**src/rtl/load_store_unit_pkg.sv**
```systemverilog
// ---------------------------------------------------------------------------
// load_store_unit_pkg
//   Shared definitions for the load/store unit:
//     SZ_BYTE / SZ_HALF / SZ_WORD : encodings of the 2-bit access size field
//     lsu_state_t                 : FSM state enumeration (IDLE/READ/WRITE/RESP)
//     size_align_fault()          : illegal-size / misalignment check
// ---------------------------------------------------------------------------
package load_store_unit_pkg;

    localparam logic [1:0] SZ_BYTE = 2'd0;
    localparam logic [1:0] SZ_HALF = 2'd1;
    localparam logic [1:0] SZ_WORD = 2'd2;

    typedef enum logic [1:0] {
        IDLE  = 2'd0,
        READ  = 2'd1,
        WRITE = 2'd2,
        RESP  = 2'd3
    } lsu_state_t;

    // True when the size code is illegal or the low address bits do not
    // respect the natural alignment of the access.
    function automatic logic size_align_fault(input logic [1:0] size,
                                              input logic [1:0] addr_lo);
        case (size)
            SZ_BYTE: return 1'b0;
            SZ_HALF: return addr_lo[0];
            SZ_WORD: return (addr_lo != 2'b00);
            default: return 1'b1;
        endcase
    endfunction

endpackage

```
**src/rtl/load_store_unit_lane_align.sv**
```systemverilog
// ---------------------------------------------------------------------------
// lsu_lane_align
//   Purely combinational lane handling for the load/store unit.
//   Ports:
//     size        in  2   access size (SZ_BYTE/SZ_HALF/SZ_WORD)
//     addr_lo     in  2   byte address bits [1:0] selecting the lane
//     is_unsigned in  1   zero-extend loads when 1, sign-extend when 0
//     mem_word    in  32  full memory word read for this access
//     store_data  in  32  right-aligned store data
//     load_data   out 32  extracted and extended load result
//     store_word  out 32  mem_word with the addressed lane replaced
//                         (store_data itself for word stores)
// ---------------------------------------------------------------------------
module lsu_lane_align
    import load_store_unit_pkg::*;
(
    input  logic [1:0]  size,
    input  logic [1:0]  addr_lo,
    input  logic        is_unsigned,
    input  logic [31:0] mem_word,
    input  logic [31:0] store_data,
    output logic [31:0] load_data,
    output logic [31:0] store_word
);

    logic [7:0]  byte_lane;
    logic [15:0] half_lane;

    always_comb begin
        byte_lane = mem_word[7:0];
        case (addr_lo)
            2'd0:    byte_lane = mem_word[7:0];
            2'd1:    byte_lane = mem_word[15:8];
            2'd2:    byte_lane = mem_word[23:16];
            default: byte_lane = mem_word[31:24];
        endcase
        half_lane = addr_lo[1] ? mem_word[31:16] : mem_word[15:0];
    end

    always_comb begin
        load_data = '0;
        case (size)
            SZ_BYTE: load_data = {{24{byte_lane[7] & ~is_unsigned}}, byte_lane};
            SZ_HALF: load_data = {{16{half_lane[15] & ~is_unsigned}}, half_lane};
            SZ_WORD: load_data = mem_word;
            default: load_data = '0;
        endcase
    end

    always_comb begin
        store_word = mem_word;
        case (size)
            SZ_BYTE: begin
                case (addr_lo)
                    2'd0:    store_word[7:0]   = store_data[7:0];
                    2'd1:    store_word[15:8]  = store_data[7:0];
                    2'd2:    store_word[23:16] = store_data[7:0];
                    default: store_word[31:24] = store_data[7:0];
                endcase
            end
            SZ_HALF: begin
                if (addr_lo[1])
                    store_word[31:16] = store_data[15:0];
                else
                    store_word[15:0]  = store_data[15:0];
            end
            SZ_WORD: store_word = store_data;
            default: store_word = mem_word;
        endcase
    end

endmodule

```
**src/rtl/load_store_unit.sv**
```systemverilog
// ---------------------------------------------------------------------------
// load_store_unit
//   Single-outstanding load/store unit between a core request port and a
//   word-wide data memory with combinational read. Sub-word stores are done
//   as read-modify-write.
//   Ports:
//     clk, rst                  clock, asynchronous active-high reset
//     req_valid/req_ready       request handshake (ready only in IDLE)
//     req_we, req_size,         store flag, size code, load zero-extend,
//     req_unsigned, req_addr,   byte address, right-aligned store data
//     req_wdata
//     resp_valid                one-cycle completion pulse
//     resp_rdata, resp_err      load result (0 for stores/errors), error flag
//     mem_we, mem_addr, mem_wd  memory write enable, word address, write data
//     mem_rd                    memory read data for mem_addr
// ---------------------------------------------------------------------------
module load_store_unit
    import load_store_unit_pkg::*;
#(
    parameter int MEM_WORDS = 256
) (
    input  logic        clk,
    input  logic        rst,
    input  logic        req_valid,
    output logic        req_ready,
    input  logic        req_we,
    input  logic [1:0]  req_size,
    input  logic        req_unsigned,
    input  logic [31:0] req_addr,
    input  logic [31:0] req_wdata,
    output logic        resp_valid,
    output logic [31:0] resp_rdata,
    output logic        resp_err,
    output logic        mem_we,
    output logic [31:0] mem_addr,
    output logic [31:0] mem_wd,
    input  logic [31:0] mem_rd
);

    // One extra bit so that 4*MEM_WORDS = 2^32 would still compare correctly.
    localparam logic [32:0] ADDR_LIMIT = 33'(MEM_WORDS) << 2;

    lsu_state_t  state_q, state_d;

    logic        we_q;
    logic [1:0]  size_q;
    logic        uns_q;
    logic [31:0] addr_q;
    logic [31:0] wdata_q;
    logic        err_q;
    logic [31:0] rdata_q;

    logic        accept;
    logic        req_err;
    logic [31:0] word_addr;
    logic [31:0] load_data;
    logic [31:0] store_word;

    assign accept    = req_valid && (state_q == IDLE);
    assign req_err   = size_align_fault(req_size, req_addr[1:0]) ||
                       ({1'b0, req_addr} >= ADDR_LIMIT);
    assign word_addr = {addr_q[31:2], 2'b00};

    lsu_lane_align u_lane_align (
        .size        (size_q),
        .addr_lo     (addr_q[1:0]),
        .is_unsigned (uns_q),
        .mem_word    (rdata_q),
        .store_data  (wdata_q),
        .load_data   (load_data),
        .store_word  (store_word)
    );

    always_ff @(posedge clk or posedge rst) begin
        if (rst)
            state_q <= IDLE;
        else
            state_q <= state_d;
    end

    // Request fields are frozen at the handshake; the memory word is captured
    // at the edge that closes READ and feeds both load extraction and the
    // read-modify-write merge.
    always_ff @(posedge clk or posedge rst) begin
        if (rst) begin
            we_q    <= 1'b0;
            size_q  <= 2'd0;
            uns_q   <= 1'b0;
            addr_q  <= '0;
            wdata_q <= '0;
            err_q   <= 1'b0;
            rdata_q <= '0;
        end else begin
            if (accept) begin
                we_q    <= req_we;
                size_q  <= req_size;
                uns_q   <= req_unsigned;
                addr_q  <= req_addr;
                wdata_q <= req_wdata;
                err_q   <= req_err;
            end
            if (state_q == READ)
                rdata_q <= mem_rd;
        end
    end

    // Outputs decode from the state register only, so mem_we falls the
    // moment reset forces the state back to IDLE.
    always_comb begin
        state_d    = state_q;
        req_ready  = 1'b0;
        resp_valid = 1'b0;
        resp_err   = 1'b0;
        resp_rdata = '0;
        mem_we     = 1'b0;
        mem_addr   = '0;
        mem_wd     = '0;
        case (state_q)
            IDLE: begin
                req_ready = 1'b1;
                if (req_valid) begin
                    if (req_err)
                        state_d = RESP;
                    else if (req_we && (req_size == SZ_WORD))
                        state_d = WRITE;
                    else
                        state_d = READ;
                end
            end
            READ: begin
                mem_addr = word_addr;
                state_d  = we_q ? WRITE : RESP;
            end
            WRITE: begin
                mem_we   = 1'b1;
                mem_addr = word_addr;
                mem_wd   = store_word;
                state_d  = RESP;
            end
            RESP: begin
                resp_valid = 1'b1;
                resp_err   = err_q;
                resp_rdata = (we_q || err_q) ? 32'd0 : load_data;
                state_d    = IDLE;
            end
            default: state_d = IDLE;
        endcase
    end

endmodule

```
**config.mk**
```make
export PLATFORM = ihp-sg13g2
export DESIGN_NAME = load_store_unit
export DESIGN_NICKNAME = d
export VERILOG_FILES = /design/src/rtl/load_store_unit_pkg.sv /design/src/rtl/load_store_unit_lane_align.sv /design/src/rtl/load_store_unit.sv
export SDC_FILE = /design/constraint.sdc
export NUM_CORES = 1
export LEC_CHECK = 0
export BUFFER_PORTS_ARGS = -buffer_cell sg13g2_buf_1
export CAP_MARGIN = 20
export CELL_PAD_IN_SITES_DETAIL_PLACEMENT = 1
export CELL_PAD_IN_SITES_GLOBAL_PLACEMENT = 1
export CORE_ASPECT_RATIO = 1.4
export CORE_UTILIZATION = 35
export CTS_CLUSTER_SIZE = 4
export DETAILED_ROUTE_END_ITERATION = 6
export PLACE_DENSITY_LB_ADDON = 0.1
export SLEW_MARGIN = 20
export SYNTH_ARGS = -nofsm -noshare
export SYNTH_HDL_FRONTEND = slang
export SYNTH_SLANG_ARGS = --single-unit
```
**constraint.sdc**
```tcl
create_clock -name clk -period 6.65 [get_ports clk]
set_input_delay 0.9975 -clock clk [delete_from_list [all_inputs] [get_ports clk]]
set_output_delay 0.9975 -clock clk [all_outputs]
set_load 0.01 [all_outputs]
```
==> results summary, run 1 <==
The flow ran to the end, but the final reports show violations. The checks that failed: fanout limit. The clock drives 103 sinks. The critical path is of the reg2out type. The count of buffers added by post-CTS timing repair for setup is 0. The timing startpoint of the critical path is size_q[0]$_DFFE_PP0P_. Counting cells, the worst reg-to-reg path comes to 8. The number of nets with antenna violations after routing is 0. The Metal4 demand-to-capacity share in global routing came out at 0.454%. The worst clock skew came out at 0.00354 ns. The cell chosen for the clock root is sg13g2_buf_8.

Clock tree synthesis inserted a total of 17 buffers. The worst voltage drop across the vdd grid is 2.26 mV. In this run the tool buffered the top-level ports with 200 buffer cells.

The die span in x is 181 um. Setup repair after global routing left no endpoint under its margin. The unique cell type count in the Yosys netlist is 33. Global routing finished with a remaining overflow of 0. The power density relative to cell area came out at 253 nW/um2. Summed over all failing endpoints, the final setup total negative slack is 0 ns. The post-CTS resize count is 0. Broken down by cell family, the worst path's largest delay share belongs to buffers and inverters. The fraction of post-synthesis cell area in the top cell type by area came out at 48.5%. The final worst-path cycle share came out at 41.4%.

The max-fanout violation count came out at 1. The die outline area is 43200 um2. The antenna diode count came out at 0.

For this run, the slowest stage of the critical path takes 0.36 ns. The number of antenna violations at the first check in global routing came out at 0. In this run the register-to-register setup slack is 4.83 ns.

The maximum clock frequency came out at 0.363 GHz. The total leakage power is 1050 nW. The Metal3 wirelength from detailed routing came out at 13000 um. The flop and latch count out of synthesis came out at 103. For the pin with the worst max-slew slack, the measured transition is 0.439 ns. The worst setup timing slack at the placement stage is 4.08 ns.

The final net count came out at 888. The congestion estimate from routability-driven global placement came to 0.570. The number of setup violations in the final report came out at 0. The endpoint type of the worst setup path is an output pin. Yosys instantiated no cell more often than sg13g2_dfrbpq_1. The maximum number of pins on one net before global-route repair came out at 17. The via-per-instance ratio is 6.26. Summing all non-filler instances in the final layout gives an area of 12400 um2. The overall power of the completed layout is 3.12 mW. The endpoint of the worst-slack reg-to-reg timing path is addr_q[29]$_DFFE_PP0P_. The minimum hold slack is 0.304 ns.

The buffering stage count on the worst path with inverters included came out at 3. The area of the core region came out at 29100 um2. For this run, the leading register cell type out of synthesis is sg13g2_dfrbpq_1. After synthesis, flip-flops and latches occupy 48.5% of the total area. In this run the most used layer during global routing was Metal2.

The count of TritonRoute iterations in the first routing pass is 4. The relative area change from synthesis to final layout came out at 18.7%. Excluding fillers, the count of instances in the completed layout stands at 792. The overall via count from detail_route came out at 4955. The final max-slew violation count came out at 0. In this run, post-CTS hold repair placed 0 buffers. The routed length per placed instance came out at 36.7 um. The HPWL after detailed placement came out at 24700 um.

The reg-to-reg startpoint is state_q[1]$_DFFE_PP0P_. The hold violation total from the final report is 0. The clock input transition at the sequential cells of the worst setup and hold paths is 0.03 ns. The post-detailed-route DRC marker count came out at 0.

No sink is reached through more buffers than the 2 on the longest clock path. The number of max-capacitance violations reported came out at 0. In the global route stage, Metal3 resource usage came out at 13.9%. The critical path data required time came out at 5.65 ns. The height of the die came out at 239 um. The proportion of layout cells with a drive suffix above 1 is 3.41%. The critical path goes through buf_1 > nor2b_2 > o21ai_1 > buf_1 > nand3_1 > a21oi_1 > buf_1. The instance area after placement is 11600 um2. The worst min-delay path category is reg2reg. The setup slack after layout came out at 3.90 ns. The H-tree was split into 4 levels. After detailed placement, the design holds a cell count of 766.

Counting stages on the worst path, the most repeated cell is sg13g2_buf_1. In the post-synthesis netlist, the biggest area contributors are sg13g2_dfrbpq_1 49%, sg13g2_mux2_1 17%, sg13g2_a21oi_1 5.1%. The worst slew margin relative to its limit is 82.5%. The total number of placement rows came out at 53. The count of mapped cells out of synthesis came out at 552.

Wires add up to 29000 um. The number of global-route vias before repair is 5481. The initial detailed-routing violation count is 282. After synthesis, the most frequently instantiated cells are 103 x sg13g2_dfrbpq_1, 95 x sg13g2_mux2_1, 58 x sg13g2_a21oi_1, 43 x sg13g2_and2_1, 36 x sg13g2_nand2_1. In the global route stage, Metal2 resource usage came out at 22.7%. The Metal4 wire length came out at 1170 um. The library cell contributing the largest single delay on the critical path is sg13g2_o21ai_1.

The worst endpoint data arrival time came out at 1.76 ns. The worst setup path is launched from a flip-flop. The capturing instance or port of the critical path is mem_wd[7].

The number of warnings printed during yosys synthesis came out at 1. The synthesized area came out at 10400 um2. The number of I/O pins came out at 203. TritonCTS built the clock tree. The per-instance average area after synthesis is 18.8 um2. The biggest area contributor in the post-synthesis netlist is sg13g2_dfrbpq_1. The first global-routing pass estimated 42900 um of wire.

In the final routing, the length of wire on Metal2 measures 14900 um. The number of well-tap cells placed came out at 0. The latest clock arrival within the worst-skew pair came out at 0.30 ns. The final core utilization came out at 42.4%.

The final critical-path required period came out at 2.75 ns. The highest fanout seen on the critical path came out at 8. The aggregate global-route resource usage came out at 9.02%. The cell count along the critical path is 7.

The starting utilization of the core area came out at 35.7%.
cell type report:
type,instances,area [um2]
sequential,103,5050
clock inverter,9,49.0
timing repair buffer,267,1940
tie,2,14.5
fill,2044,16800
inverter,14,76.2
clock buffer,17,749
multi-input combinational,380,4480
metal layers:
layer,vias up,part of all wire (%)
Metal1,2528,-
Metal2,2312,51
Metal3,115,45
Metal4,0,4.0
Metal5,-,0
registers in the layout, summed over array words and instances, names as in the netlist:
signal,count
uns_q,1
rdata_q,32
wdata_q,32
addr_q,32
we_q,1
size_q,2
err_q,1
state_q,2
cell families after synthesis:
group / after synthesis / synth area share [%]
other cells: 1 / 0.0698
mux: 97 / 17.1
buf+inv: 68 / 8.35
simple gates: 144 / 12.1
compound gates: 139 / 13.9
flops: 103 / 48.5
tightest hold or removal path, stage by stage, from the launching register on:
cell	delay, ns
sg13g2_dfrbpq_1	0.19
sg13g2_nand2_1	0.04
sg13g2_o21ai_1	0.04
power breakdown:
part | internal, mW | switching (mW)
Combinational | 0.495 | 0.608
Sequential | 1.27 | 0.197
Clock | 0.364 | 0.190
how the worst min path moves through the flow:
stage                        endpoint  cells after the start  slack [ns]                    from
2_1_floorplan       err_q$_DFFE_PP0P_                      2        0.27       err_q$_DFFE_PP0P_
3_3_place_gp        err_q$_DFFE_PP0P_                      2        0.30       err_q$_DFFE_PP0P_
3_5_place_dp        err_q$_DFFE_PP0P_                      2        0.30       err_q$_DFFE_PP0P_
4_1_cts             err_q$_DFFE_PP0P_                      2        0.31       err_q$_DFFE_PP0P_
5_1_grt        addr_q[26]$_DFFE_PP0P_                      1        0.33  addr_q[26]$_DFFE_PP0P_
6_report            err_q$_DFFE_PP0P_                      2        0.30       err_q$_DFFE_PP0P_
cells in the final DEF, fill, tap and decap left out, types with 2 or more instances in the layout:
master           instances
sg13g2_mux2_1           95
sg13g2_a21o_1            2
sg13g2_a21oi_1          58
sg13g2_nor2_2            2
sg13g2_o21ai_1          35
sg13g2_buf_1           267
sg13g2_nand2b_1          3
sg13g2_tielo             2
sg13g2_nor4_1            5
sg13g2_nor3_1           10
sg13g2_inv_1            23
sg13g2_nor2b_1           4
sg13g2_and2_1           43
sg13g2_a22oi_1          17
sg13g2_nand3_1          17
sg13g2_and3_1            3
sg13g2_dfrbpq_1        103
sg13g2_nor2_1           14
sg13g2_nand2_2           2
sg13g2_buf_16           16
sg13g2_a221oi_1         24
sg13g2_a21oi_2           3
sg13g2_nand2_1          36
Note: power is estimated with default switching activity, not from simulation.
==> run 2, diff against run 1 <==
--- a/config.mk
+++ b/config.mk
@@ -5,6 +5,7 @@
 export SDC_FILE = /design/constraint.sdc
 export NUM_CORES = 1
 export LEC_CHECK = 0
+export ABC_AREA = 1
 export BUFFER_PORTS_ARGS = -buffer_cell sg13g2_buf_1
 export CAP_MARGIN = 20
 export CELL_PAD_IN_SITES_DETAIL_PLACEMENT = 1
==> constraint.sdc (replaced) <==
create_clock -name clk -period 2.3 [get_ports clk]
set_input_delay 0.345 -clock clk [delete_from_list [all_inputs] [get_ports clk]]
set_output_delay 0.345 -clock clk [all_outputs]
set_load 0.01 [all_outputs]
==> run 2 against run 1 <==
The run still ends with fanout limit unresolved; first-iteration DRC count rose by 16%; non-clock buffer count rose by 6; via count rose by 15%; global-route usage rose by 0.45 points; highest routed layer is now Metal5.
==> results summary, run 2 <==
The run finished, with violations left. The initial detailed-routing violation count came out at 327. The clock reaches the later pin of the worst-skew pair after 0.31 ns. The die outline area came out at 43900 um2. Clock-pin slew was measured on the worst setup and hold paths at 0.03 ns. In the post-synthesis netlist, the biggest area contributors are sg13g2_dfrbpq_1 48%, sg13g2_a21oi_1 9.5%, sg13g2_nor2_1 8.3%.

The die is 241 um tall. The library cells used most frequently in the layout, excluding fill and tap cells, are 272 x sg13g2_buf_1, 122 x sg13g2_nor2_1, 111 x sg13g2_a21oi_1, 103 x sg13g2_dfrbpq_1, 74 x sg13g2_inv_1. The post-detailed-route DRC marker count is 0. The maximum clock frequency is 0.465 GHz. The net load switching power is 3.08 mW. The hold violation total from the final report came out at 0. The number of warnings printed during yosys synthesis is 1.

The final max-slew violation count is 0. The post-synthesis sequential area ratio is 47.5%. In this run the clock root is driven by a sg13g2_buf_8. Setup repair after global routing left no endpoint under its margin. At the worst endpoint, the required time is 1.96 ns. Summed over all layers, the routed wires come to 30700 um. The post-CTS resize count is 0. The worst slew margin relative to its limit came out at 79.6%. Internal power comes to 5.94 mW. The total leakage power came out at 1040 nW. The post-cts hold buffer count is 0. The per-instance average area after synthesis is 15.0 um2. No sink is reached through more buffers than the 2 on the longest clock path. The clock net in this run drives a total of 103 sinks. The total clock buffers created by CTS came out at 17. The floorplan step set the die width to 182 um. Global routing consumed, on the Metal3 layer, 14.8% of the routing resources. The number of nets with antenna violations after routing came out at 0. The starting utilization of the core area is 35.4%. The maximum number of pins on one net before global-route repair came out at 17. The power share of the sequential group came out at 45.8%.

The number of global-route vias before repair was 6108. For this design the top-level I/O count stands at 203. By count the netlist is led by 122 x sg13g2_nor2_1, 111 x sg13g2_a21oi_1, 103 x sg13g2_dfrbpq_1, 73 x sg13g2_nand2_1, 66 x sg13g2_inv_1.

The instance area after placement came out at 12100 um2. The worst min-delay path category is in2reg. The part of the power in combinational logic is 36.5%. STA classifies the critical path startpoint as a flip-flop. For this run, the leading register cell type out of synthesis is sg13g2_dfrbpq_1. The number of max-capacitance violations reported is 0. The proportion of layout cells with a drive suffix above 1 is 6.03%.

The total negative slack for setup checks is 0 ns. The power density relative to cell area came out at 699 nW/um2. The number of antenna diodes in the final layout is 0. The port buffer count is 200. The final reports fail on fanout limit. The count of TritonRoute iterations in the first routing pass is 4. The highest-utilization routing layer at the global route stage is Metal2. The fraction of post-synthesis cell area in the top cell type by area is 47.5%. The final net count is 1058. The clock tree from TritonCTS is done. The layout has 2206 filler cells. The share of power burned in the clock network is 17.7%. On the final layout, the worst clock skew is 0.0122 ns.

The Metal2 routing resource usage after global routing is 23.6%. The relative area change from synthesis to final layout came out at 21.6%. The final worst-path cycle share is 93.6%. The synthesized design spends more area on one cell type than any other, namely sg13g2_dfrbpq_1. The worst endpoint data arrival time came out at 1.81 ns.

The routed layout has 5680 vias. The leading cell type in the layout, fill and taps excluded is sg13g2_buf_1. The first global-routing pass estimated 45600 um of wire.

For this run the aggregate overflow at the end of global routing stands at 0. The total area inside the core boundary comes to 30000 um2. The worst setup timing slack at the placement stage is 0.484 ns. By startpoint and endpoint, the worst setup path is classified as reg2out. The max-fanout violation count is 1.

The total number of placement rows is 54. The unique cell type count in the Yosys netlist came out at 28. The switching part of the total is 34.1%. The Metal4 demand-to-capacity share in global routing is 0.419%. Of all nets on the critical path, the largest fanout is 8.

After routing the design area is 12900 um2. The aggregate global-route resource usage is 9.47%. The number of antenna violations at the first check in global routing is 0. The H-tree depth came out at 4. The slew at the pin with the worst max-slew slack is 0.512 ns.

Dividing the detail-routed wire length by the instance count gives 31.9 um. The count of mapped cells out of synthesis is 708. The via-per-instance ratio came out at 5.90.

The HPWL after detailed placement is 26000 um. The routability congestion estimate from global placement came out at 0.566. The final critical-path required period came out at 2.15 ns. STA classifies the critical path endpoint as an output pin.

Once routing completed, OpenROAD measured the worst setup slack at 0.148 ns. The largest registers in the layout are addr_q: 32 flops, rdata_q: 32 flops, wdata_q: 32 flops. The number of well-tap cells placed is 0. The worst voltage drop across the vdd grid came out at 25.2 mV.

The number of setup violations in the final report came out at 0. The flop and latch count out of synthesis is 103. sg13g2_nor2_1 is the most common cell in the netlist. Once the clock tree was built, the setup fixing pass inserted 0 buffers. Summing every instance area after synthesis gives 10600 um2.
==> run 2: final timing paths <==
path / startpoint / end / slack (ns) / cells past startpoint
max: addr_q[1]$_DFFE_PP0P_ / mem_wd[21] / 0.15 / 8
min: req_wdata[12] / wdata_q[12]$_DFFE_PP0P_ / 0.22 / 3
max reg2reg: state_q[1]$_DFFE_PP0P_ / rdata_q[28]$_DFFE_PP0P_ / 0.81 / 7
min reg2reg: addr_q[28]$_DFFE_PP0P_ / addr_q[28]$_DFFE_PP0P_ / 0.29 / 2
max in group asynchronous: rst / rdata_q[11]$_DFFE_PP0P_ / 1.36 / 5
min in group asynchronous: rst / addr_q[2]$_DFFE_PP0P_ / 0.46 / 3
==> run 2: cells by family (layout without fill, tap and decap cells) <==
logic type      after synthesis  count (layout)  synth area share [%]
compound gates              160             160                  14.1
flops                       103             103                  47.5
other cells                   1               2                0.0684
simple gates                279             279                  21.8
mux                          45              45                  7.69
buf+inv                     120             373                  8.80
==> run 2: critical path: stages, from the launching register on <==
cell and delay [ns]:
sg13g2_dfrbpq_1 0.33, sg13g2_inv_8 0.06, sg13g2_nor2_1 0.09, sg13g2_inv_1 0.06
sg13g2_o21ai_1 0.41, sg13g2_buf_1 0.25, sg13g2_a22oi_1 0.11, sg13g2_a21oi_1 0.09
sg13g2_buf_1 0.11
==> run 2: area by class of cell <==
type | count | area, um2 | share of cell area (%)
Clock buffer | 17 | 749 | 5.80
Clock inverter | 9 | 49.0 | 0.379
Inverter | 74 | 441 | 3.41
Multi-Input combinational cell | 484 | 4630 | 35.8
Sequential cell | 103 | 5050 | 39.1
Tie cell | 2 | 14.5 | 0.112
Timing Repair Buffer | 273 | 1980 | 15.4
==> run 2: routing by layer <==
metal	routed length, um	vias to the layer above
Metal1	-	2894
Metal2	15700	2652
Metal3	13900	130
Metal4	1090	4
Metal5	6	-
==> run 2: power groups by stage <==
stage	registers, mW	logic (mW)	clock network [mW]
after CTS	4.15	3.34	1.63
after floorplan	3.83	2.35	0
final	4.13	3.29	1.60
after detailed placement	4.17	3.31	0
after global placement	4.17	3.24	0
after global routing	4.22	3.70	1.69
==> run 2: through the flow <==
step / power, mW / utilization, % / std cells / hold WS (ns)
2_1_floorplan: 6.19 / - / 709 / 0.266
3_3_place_gp: 7.41 / 40.4 / 936 / 0.283
3_5_place_dp: 7.47 / 40.4 / 936 / 0.286
4_1_cts: 9.11 / 43.1 / 962 / 0.193
5_1_grt: 9.61 / 43.1 / 962 / 0.168
6_report: 9.02 / 43.1 / 962 / 0.218
